--- src/rtl/fpu_pkg.sv ---
// Shared types and constants for the FPU compare path.
// Class encoding is ordered so that a plain numeric compare gives NEG < ZERO < POS.
package fpu_pkg;

  typedef enum logic [1:0] {
    FEQ  = 2'd0,
    FLT  = 2'd1,
    FLE  = 2'd2,
    FRSV = 2'd3
  } fcmp_op_t;

  typedef enum logic [1:0] {
    NEG  = 2'd0,
    ZERO = 2'd1,
    POS  = 2'd2
  } fclass_t;

  localparam logic [7:0] EXP_ZERO = 8'd0;

endpackage

--- src/rtl/fcmp_classify.sv ---
// Sorts one single-precision operand into NEG / ZERO / POS.
// Denormals have a zero exponent, so they land in ZERO together with both signed zeros.
module fcmp_classify
  import fpu_pkg::*;
(
  input  logic [31:0] i_x,
  output fclass_t     o_class
);

  always_comb begin
    if (i_x[30:23] == EXP_ZERO) begin
      o_class = ZERO;
    end else if (i_x[31]) begin
      o_class = NEG;
    end else begin
      o_class = POS;
    end
  end

endmodule

--- src/rtl/fcmp_unit.sv ---
// Two-stage floating-point compare unit (feq/flt/fle) with valid/ready on both sides.
// S1 registers operand classes and magnitude relations; S2 resolves the op into a 0/1 result.
module fcmp_unit
  import fpu_pkg::*;
#(
  parameter int TAG_W = 5
) (
  input  logic             clk,
  input  logic             rst,
  input  logic             flush,
  input  logic             in_valid,
  output logic             in_ready,
  input  logic [1:0]       in_op,
  input  logic [31:0]      in_x1,
  input  logic [31:0]      in_x2,
  input  logic [TAG_W-1:0] in_tag,
  output logic             out_valid,
  input  logic             out_ready,
  output logic [31:0]      out_result,
  output logic [TAG_W-1:0] out_tag,
  output logic             out_illegal,
  output logic             busy
);

  logic             r_s1Valid;
  fcmp_op_t         r_s1Op;
  logic [TAG_W-1:0] r_s1Tag;
  fclass_t          r_s1Class1;
  fclass_t          r_s1Class2;
  logic             r_s1MagLe;
  logic             r_s1MagGe;
  logic             r_s1BitsEq;

  logic             r_outValid;
  logic [31:0]      r_outResult;
  logic [TAG_W-1:0] r_outTag;
  logic             r_outIllegal;

  fclass_t w_class1;
  fclass_t w_class2;
  logic    w_s2Load;
  logic    w_accept;
  logic    w_le;
  logic    w_eq;
  logic    w_res;

  fcmp_classify u_classify1 (.i_x(in_x1), .o_class(w_class1));
  fcmp_classify u_classify2 (.i_x(in_x2), .o_class(w_class2));

  // S1 only moves when S2 takes its contents, so one ready term covers both stages.
  assign w_s2Load = ~r_outValid | out_ready;
  assign in_ready = ~flush & (~r_s1Valid | w_s2Load);
  assign w_accept = in_valid & in_ready;

  always_comb begin
    w_le  = 1'b0;
    w_res = 1'b0;
    if (r_s1Class1 != r_s1Class2) begin
      w_le = (r_s1Class1 < r_s1Class2);
    end else begin
      case (r_s1Class1)
        ZERO:    w_le = 1'b1;
        POS:     w_le = r_s1MagLe;
        NEG:     w_le = r_s1MagGe;
        default: w_le = 1'b0;
      endcase
    end
    w_eq = ((r_s1Class1 == ZERO) & (r_s1Class2 == ZERO)) | r_s1BitsEq;
    case (r_s1Op)
      FEQ:     w_res = w_eq;
      FLT:     w_res = w_le & ~w_eq;
      FLE:     w_res = w_le;
      default: w_res = 1'b0;
    endcase
  end

  always_ff @(posedge clk) begin
    if (rst) begin
      r_s1Valid    <= 1'b0;
      r_s1Op       <= FEQ;
      r_s1Tag      <= '0;
      r_s1Class1   <= ZERO;
      r_s1Class2   <= ZERO;
      r_s1MagLe    <= 1'b0;
      r_s1MagGe    <= 1'b0;
      r_s1BitsEq   <= 1'b0;
      r_outValid   <= 1'b0;
      r_outResult  <= '0;
      r_outTag     <= '0;
      r_outIllegal <= 1'b0;
    end else if (flush) begin
      r_s1Valid  <= 1'b0;
      r_outValid <= 1'b0;
    end else begin
      if (w_s2Load) begin
        r_outValid <= r_s1Valid;
        if (r_s1Valid) begin
          r_outResult  <= {31'd0, w_res};
          r_outTag     <= r_s1Tag;
          r_outIllegal <= (r_s1Op == FRSV);
        end
      end
      if (~r_s1Valid | w_s2Load) begin
        r_s1Valid <= w_accept;
        if (w_accept) begin
          r_s1Op     <= fcmp_op_t'(in_op);
          r_s1Tag    <= in_tag;
          r_s1Class1 <= w_class1;
          r_s1Class2 <= w_class2;
          r_s1MagLe  <= (in_x1[30:0] <= in_x2[30:0]);
          r_s1MagGe  <= (in_x2[30:0] <= in_x1[30:0]);
          r_s1BitsEq <= (in_x1 == in_x2);
        end
      end
    end
  end

  assign out_valid   = r_outValid;
  assign out_result  = r_outResult;
  assign out_tag     = r_outTag;
  assign out_illegal = r_outIllegal;
  assign busy        = r_s1Valid | r_outValid;

endmodule

--- config.mk ---
export PLATFORM = asap7
export DESIGN_NAME = fcmp_unit
export DESIGN_NICKNAME = d
export VERILOG_FILES = /design/src/rtl/fpu_pkg.sv /design/src/rtl/fcmp_classify.sv /design/src/rtl/fcmp_unit.sv
export SDC_FILE = /design/constraint.sdc
export NUM_CORES = 1
export LEC_CHECK = 0
export ABC_AREA = 1
export BUFFER_PORTS_ARGS = -buffer_cell BUFx2_ASAP7_75t_R
export CAP_MARGIN = 25
export CORE_ASPECT_RATIO = 1.1
export CORE_MARGIN = 2
export CORE_UTILIZATION = 43
export CORNER = TC
export CTS_BUF_LIST = BUFx8_ASAP7_75t_R
export DETAILED_ROUTE_END_ITERATION = 6
export GPL_ROUTABILITY_DRIVEN = 1
export GPL_TIMING_DRIVEN = 0
export PLACE_DENSITY = 0.77
export SYNTH_ARGS = -nofsm -noshare
export SYNTH_HDL_FRONTEND = slang
export SYNTH_SLANG_ARGS = --single-unit
--- constraint.sdc ---
# times in ps, capacitances in fF
create_clock -name clk -period 214 [get_ports clk]
set_input_delay 10.7 -clock clk [delete_from_list [all_inputs] [get_ports clk]]
set_output_delay 10.7 -clock clk [all_outputs]
set_load 1 [all_outputs]
==> results of run 1 <==
power by group through the flow:
stage          logic, mW  registers (mW)  clock network (mW)
6_report           0.201           0.138              0.0901
5_1_grt            0.213           0.138              0.0948
4_1_cts            0.202           0.138              0.0909
3_5_place_dp       0.196           0.142                   0
3_3_place_gp       0.193           0.142                   0
2_1_floorplan      0.147           0.142                   0
layout make-up:
cell class	count	area [um2]	share of cell area, %
flip-flops and latches	23	6.71	12.9
tie cells	31	1.36	2.61
clock inverters	1	0.0583	0.112
well taps	74	2.16	4.15
repair buffers	95	7.23	13.9
inverters	79	3.53	6.79
multi-input cells	254	27.8	53.6
clock buffers	3	0.525	1.01
plain buffers	34	2.55	4.91
stage by stage:
stage	total power [mW]	cell area, um2
2_1_floorplan	0.289	41.9
3_3_place_gp	0.336	50.2
3_5_place_dp	0.339	50.2
4_1_cts	0.431	51.9
5_1_grt	0.446	51.9
6_report	0.430	51.9
metal layers:
metal	GRT usage [%]	vias to the layer above	wire length (um)
M7	0	-	0
M6	0	0	0
M5	2.40	0	73
M4	3.05	61	104
M3	11.8	171	402
M2	10.2	1549	286
M1	-	1403	-
critical path, stage by stage, from the launching register on:
cell	delay, ps
DFFHQNx1	61
INVx3	15
NAND2x2	13
NOR2x2	14
NOR2x2	15
NAND2x2	23
BUFx6f	27
OA21x2	23
OA21x2	21
cells in the mapped netlist, types with 4 or more instances:
library cell / number
BUFx2: 33
XNOR2x2: 14
OAI21x1: 29
INVx1: 76
XOR2x2: 24
NOR2x1: 49
OA211x2: 4
OR4x1: 4
DFFHQNx1: 23
AOI21x1: 19
AO21x1: 11
NAND2x1: 49
AND3x1: 5
OA21x2: 26
path summary, 6_finish.rpt:
kind	to
worst max-delay path	r_s1Tag[3]
worst min register to register	out_result[0]
worst min-delay path	r_s1BitsEq
worst max register to register	r_s1Tag[3]
sequential cells by signal, indices dropped and copies added, names as in the netlist:
register / cells
r_s1Op: 2
out_tag: 5
r_s1Class2: 2
r_s1BitsEq: 1
r_s1Class1: 2
r_s1MagLe: 1
out_result: 1
r_s1Tag: 5
r_s1MagGe: 1
r_s1Valid: 1
out_illegal: 1
out_valid: 1
cell families after synthesis:
group | synth area share (%)
AOI/OAI and AO/OA | 24.9
xor gates and xnor gates | 15.4
adders and majority gates | 0.323
buffers and inverters | 15.0
DFF | 16.5
other | 0.108
and+or+nand+nor | 27.7
what timing repair did:
action | in CTS | in global routing
setup buffers | 7 | 1
endpoints found under the setup margin | 18 | 17
endpoints found under the hold margin | 4 | 0
hold buffers | 3 | 0
gates resized for setup | 4 | 0
pin swaps | 10 | 4
==> metrics.txt, run 1 <==
crit path max fanout=8; Synth async-reset ratio=0%; first-pass GRT wire length=1.45 mm; CTS root buffer=BUFx8; Pleak=42.1 nW; total gr overflow=0; fin crit period=225 ps; # DRC=0; clock share of power=21.0%; Internal Pwr Total=283 uW; non-filler cells, final=594; #FFs+latches synth=23; gp weighted congestion=0.546; Skew-Pair Late Insertion Delay=46 ps; Max Buffers Root-to-Sink=2; hold path start=in_valid; Post-DP HPWL=809 um; CTS buffer count=3; Tightest Hold Check Type=in2reg; failing checks=setup timing; CTS clk-pin slew, worst paths=17 ps; post-synthesis sequential area ratio=16.5%; Max Fclk=4450 MHz; Post-synth top flop=DFFHQNx1; Fin Setup TNS=-96.7 ps; Mapped Cells=391; Placed Cells incl. Taps=579; fin nets=597; Final period util=105%; Routed WL=867 um; via/cell ratio=5.36; Fillers=520; Switching Power=146 uW; post-route worst setup slack=-10.8 ps; unrepaired setup endpoints after global routing=true; ANT nets after route=0; Worst slew margin=85.1%; clock sink count=23; crit path launch=out_valid; vias in the first global route=3290; Mapped Area=40.6 um2; Data required, critical path=249 ps; sw frac=34.0%; P&R area growth vs syn=28.0%; die area=188 um2; Antenna Cells=0; worst-margin pin slew=47.6 ps; Hold Crit Depth=3; ranking of synthesized cells by area=DFFHQNx1, NAND2x1, NOR2x1; gr usage total=5.62%; syn_area_per_cell=0.104 um2; fraction of layout cells with a size suffix above 1=41.5%; Distinct cells, synth=28; die height=14.2 um; DRT iter0 DRCs=25; status=complete, but fails checks; 1st-pass router iterations=2; most frequent cells in the layout=BUFx2, INVx1, NOR2x1; share of the synthesized area in the top cell type=16.5%; CTS HTree Levels=1; DIE WIDTH=13.3 um; WP data arrival=259 ps; Min Hold Slack=0.630 ps; Pins Over Slew Limit=0; Worst setup EP type=flip-flop; Routed WL per cell=1.46 um; Core Box Area=91.7 um2; Hold Vio Cnt, Final=0; worst r2r path cells=8; CP Launch Type=flip-flop; Pwr per Cell Area=8270 mW/mm2; synthesis warning total=1; most common cell after layout, fill and taps aside=BUFx2; Post-Route Utilization=56.6%; Initial Utilization=44.3%; Crit Path Class=reg2reg; largest net degree at the start of global routing=14; post-synth top area cell=DFFHQNx1; Logic pwr share=46.9%; CTS tree=done; IO Port Bufs=84; Row Count=37; Setup-failing EPs final=16; FF-to-FF Start=out_valid; total number of vias=3184; I/O Pins=117; clk_skew=1.85 ps; Max Cap Viol=0; pre-CTS worst setup slack=-26.5 ps; register share of total power=32.2%; Max IR drop VDD=5.71 mV; R2R Setup Slk=-11 ps
Power figures use the tool's default switching activity.
==> inputs of run 2 (changes only) <==
--- a/config.mk
+++ b/config.mk
@@ -15,7 +15,6 @@
 export CTS_BUF_LIST = BUFx8_ASAP7_75t_R
 export DETAILED_ROUTE_END_ITERATION = 6
 export GPL_ROUTABILITY_DRIVEN = 1
-export GPL_TIMING_DRIVEN = 0
 export PLACE_DENSITY = 0.77
 export SYNTH_ARGS = -nofsm -noshare
 export SYNTH_HDL_FRONTEND = slang
==> metrics.txt, run 2 (same netlist as run 1, synthesis figures left out) <==
hold path start=in_valid; Hold Vio Cnt, Final=0; Hold Crit Depth=3; Pwr per Cell Area=8340 mW/mm2; 1st-pass router iterations=5; post-route worst setup slack=-6.47 ps; gp weighted congestion=0.535; CTS HTree Levels=1; IO Port Bufs=85; Fin Setup TNS=-45.3 ps; most common cell after layout, fill and taps aside=BUFx2; P&R area growth vs syn=25.2%; Skew-Pair Late Insertion Delay=45 ps; fin crit period=220 ps; Setup-failing EPs final=12; Routed WL per cell=1.47 um; CTS root buffer=BUFx8; # DRC=0; DRT iter0 DRCs=22; failing checks=setup timing; ANT nets after route=0; worst r2r path cells=9; Final period util=103%; Post-DP HPWL=793 um; clk_skew=1.69 ps; Data required, critical path=248 ps; I/O Pins=117; Max Cap Viol=0; area of the multi-input gates=27.8 um2; CTS clk-pin slew, worst paths=16 ps; Worst slew margin=70.1%; Fillers=488; WP data arrival=254 ps; Min Hold Slack=4.21 ps; unrepaired setup endpoints after global routing=true; die area=188 um2; total number of vias=3121; Core Box Area=91.7 um2; worst-margin pin slew=95.8 ps; clock sink count=23; Max Buffers Root-to-Sink=2; Max Fclk=4540 MHz; WL M2=281 um; Tightest Hold Check Type=in2reg; crit path launch=out_valid; fraction of layout cells with a size suffix above 1=38.6%; DR WL M4=102 um; Pleak=39.7 nW; most frequent cells in the layout=BUFx2, INVx1, NAND2x1; Max IR drop VDD=3.71 mV; largest net degree at the start of global routing=16; Crit Path Class=reg2reg; Pins Over Slew Limit=0; vias in the first global route=3266; first-pass GRT wire length=1.39 mm; CTS buffer count=3; Initial Utilization=44.3%; register area=6.71 um2; DIE WIDTH=13.3 um; Routed WL=846 um; CP Launch Type=flip-flop; die height=14.2 um; fin nets=579; via/cell ratio=5.42; gr usage total=5.40%; WL M3=392 um; FF-to-FF Start=out_valid; status=complete, but fails checks; CTS tree=done; total gr overflow=0; Antenna Cells=0; Worst setup EP type=flip-flop; Row Count=37; crit path max fanout=7
==> run 2: per-stage QoR <==
step                total power, mW  util, %  worst slack, ps  area, um2  cells
floorplan                     0.289        -            -16.6       41.9    421
global placement              0.335     54.1            -16.1       49.6    566
detailed placement            0.338     54.1            -19.8       49.6    566
CTS                           0.425     55.4            -8.94       50.8    576
global route                  0.440     55.4            -16.3       50.8    576
finish                        0.424     55.4            -6.47       50.8    576
==> run 2: what timing repair did <==
item	in CTS	in global routing
hold buffers	3	0
cloned	1	0
hold endpoints to repair	4	0
setup endpoints to repair	13	16
setup buffers	2	0
pin swaps	5	4
gates resized for setup	4	0
==> run 2: final timing paths <==
check                                endpoint  slack, ps
worst max-delay path               r_s1BitsEq         -6
worst min register to register  out_result[0]         67
worst min-delay path            r_s1Class1[1]          4
worst max register to register     r_s1BitsEq         -6
==> run 2: layer usage <==
metal | part of all wire (%) | GRT usage (%)
M4 | 12 | 2.93
M2 | 33 | 9.96
M7 | 0 | 0
M6 | 0 | 0
M5 | 8.2 | 2.06
M3 | 46 | 11.3
==> run 2: final cells by class <==
cell class	count	area share, %
Clock buffer	3	1.03
Clock inverter	1	0.0861
Inverter	79	6.94
Multi-Input combinational cell	255	54.8
Sequential cell	23	13.2
Tap cell	74	4.25
Tie cell	31	2.67
Timing Repair Buffer	110	17.0
==> run 2: power by group <==
part / total [mW] / internal [mW] / switching, mW
clock: 0.0874 / 0.0487 / 0.0387
sequential: 0.138 / 0.135 / 0.00276
combinational: 0.198 / 0.0972 / 0.101
==> run 2: worst max-delay path, cell delays in order (launching register included) <==
cell and delay [ps]:
DFFHQNx1 61, INVx3 13, NAND2x2 16, NOR2x2 15, NOR2x2 19, NAND2x2 21
AOI21x1 17, OA21x2 25, NAND3x1 10, AOI21x1 12
==> inputs of run 3 (changes only) <==
--- a/config.mk
+++ b/config.mk
@@ -10,12 +10,12 @@
 export CAP_MARGIN = 25
 export CORE_ASPECT_RATIO = 1.1
 export CORE_MARGIN = 2
-export CORE_UTILIZATION = 43
+export CORE_UTILIZATION = 48
 export CORNER = TC
 export CTS_BUF_LIST = BUFx8_ASAP7_75t_R
 export DETAILED_ROUTE_END_ITERATION = 6
 export GPL_ROUTABILITY_DRIVEN = 1
-export PLACE_DENSITY = 0.77
+export PLACE_DENSITY = 0.84
 export SYNTH_ARGS = -nofsm -noshare
 export SYNTH_HDL_FRONTEND = slang
 export SYNTH_SLANG_ARGS = --single-unit
==> metrics.txt, run 3 (same netlist as run 1, synthesis figures left out) <==
Min Hold Slack=-0.353 ps; Routed WL per cell=1.48 um; CP max stage delay=61 ps; crit path launch=out_valid; I/O Pins=117; FF-to-FF Start=out_valid; DR WL M4=102 um; Final period util=104%; R2R Setup Slk=-9 ps; Post-DP HPWL=791 um; CTS tree=done; Fillers=441; Tightest Hold Check Type=in2reg; register area=6.71 um2; CP Buf/Inv Count=1; Data required, critical path=249 ps; Routed WL=852 um; worst-margin pin slew=93.6 ps; sequence of cells on the critical path=INVx3 > NAND2x2 > NOR2x2 > NOR2x2 > NAND2x2 > AOI21x1 > OA21x2 > NAND3x1 > AOI21x1; Core Box Area=82.2 um2; Initial Utilization=49.4%; Antenna Cells=0; DIE WIDTH=12.8 um; Hold Vio Cnt, Final=1; total gr overflow=0; vias in the first global route=3261; area of the multi-input gates=28.2 um2; CTS root buffer=BUFx8; Setup-failing EPs final=12; ANT nets after route=0; post-route worst setup slack=-8.91 ps; Crit Path Class=reg2reg; # DRC=0; Max Buffers Root-to-Sink=2; Row Count=35; CTS clk-pin slew, worst paths=17 ps; WL M3=400 um; P&R area growth vs syn=26.5%; WP data arrival=258 ps; DRT iter0 DRCs=44; most common cell after layout, fill and taps aside=BUFx2; CP Launch Type=flip-flop; fin crit period=223 ps; Skew-Pair Late Insertion Delay=45 ps; CTS buffer count=3; die height=13.6 um; worst r2r path cells=9; status=complete, but fails checks; first-pass GRT wire length=1.38 mm; Worst setup EP type=flip-flop; CTS HTree Levels=1; FF-to-FF End=r_s1BitsEq; via/cell ratio=5.45; total number of vias=3146; IO Port Bufs=85; unrepaired setup endpoints after global routing=true; Max Fclk=4490 MHz; fraction of layout cells with a size suffix above 1=39.8%; Max Cap Viol=0; Max IR drop VDD=2.98 mV; clk_skew=1.86 ps; Pleak=40.4 nW; 1st-pass router iterations=4; Pins Over Slew Limit=0; most frequent cells in the layout=BUFx2, INVx1, NAND2x1, NOR2x1, TIELOx1; gp weighted congestion=0.549; Hold Crit Depth=3; Post-Route Utilization=62.5%; failing checks=hold timing, setup timing; Hold Path Sink=r_s1MagLe; die area=174 um2; fin nets=584; hold path start=rst; crit path max fanout=5; WL M2=269 um; post-route total power=429 uW; Slowest cell on crit path=DFFHQNx1; gr usage total=5.89%; clock sink count=23; Worst slew margin=70.8%; pre-CTS worst setup slack=-21.1 ps; Pwr per Cell Area=8350 mW/mm2; largest net degree at the start of global routing=16; Top Family by Delay on Critical Path=simple AND/OR/NAND/NOR gates
-- run 3: repair_timing --
| item | 4_1_cts | 5_1_grt |
|---|---|---|
| hold buffers | 2 | 0 |
| setup buffers | 2 | 1 |
| endpoints found under the hold margin | 2 | 0 |
| pin swaps | 3 | 8 |
| gates resized for setup | 4 | 6 |
| cloned | 2 | 0 |
| endpoints found under the setup margin | 20 | 16 |
-- run 3: layout make-up --
type | count | area share, %
flip-flops and latches | 23 | 13.1
repair buffers | 114 | 17.4
tie cells | 31 | 2.64
well taps | 70 | 3.98
multi-input cells | 256 | 54.9
inverters | 79 | 6.90
clock inverters | 1 | 0.114
clock buffers | 3 | 1.02
-- run 3: how the worst max path moves through the flow --
stage	endpoint	cells after the start	slack, ps
final	r_s1BitsEq	9	-9
after global routing	r_s1BitsEq	9	-18
after CTS	r_s1Tag[4]	7	-9
after detailed placement	r_s1BitsEq	9	-21
after global placement	r_s1BitsEq	9	-16
after floorplan	r_s1Tag[2]	8	-17
-- run 3: metrics by stage --
| stage | cell area (um2) | setup TNS, ps | std cells | hold WS [ps] |
|---|---|---|---|---|
| 2_1_floorplan | 41.9 | -99.2 | 421 | 23.5 |
| 3_3_place_gp | 49.7 | -136 | 566 | 42.6 |
| 3_5_place_dp | 49.7 | -226 | 566 | 42.5 |
| 4_1_cts | 51.0 | -68.8 | 576 | 0.426 |
| 5_1_grt | 51.4 | -189 | 577 | 0.564 |
| 6_report | 51.4 | -53.8 | 577 | -0.353 |
-- run 3: per-layer routing --
layer	up-vias	global-route usage, %	part of all wire [%]
M7	-	0	0
M6	0	0	0
M5	0	2.68	9.3
M4	80	3.36	12
M3	178	12.5	47
M2	1510	10.1	32
M1	1378	-	-
-- run 3: tightest hold or removal path, stage by stage --
cell	delay [ps]
BUFx2	15
BUFx3	23
AOI21x1	10
-- run 3: where the power goes --
part           switching, mW  internal, mW
logic                  0.102        0.0986
clock network         0.0407        0.0491
registers            0.00309         0.135
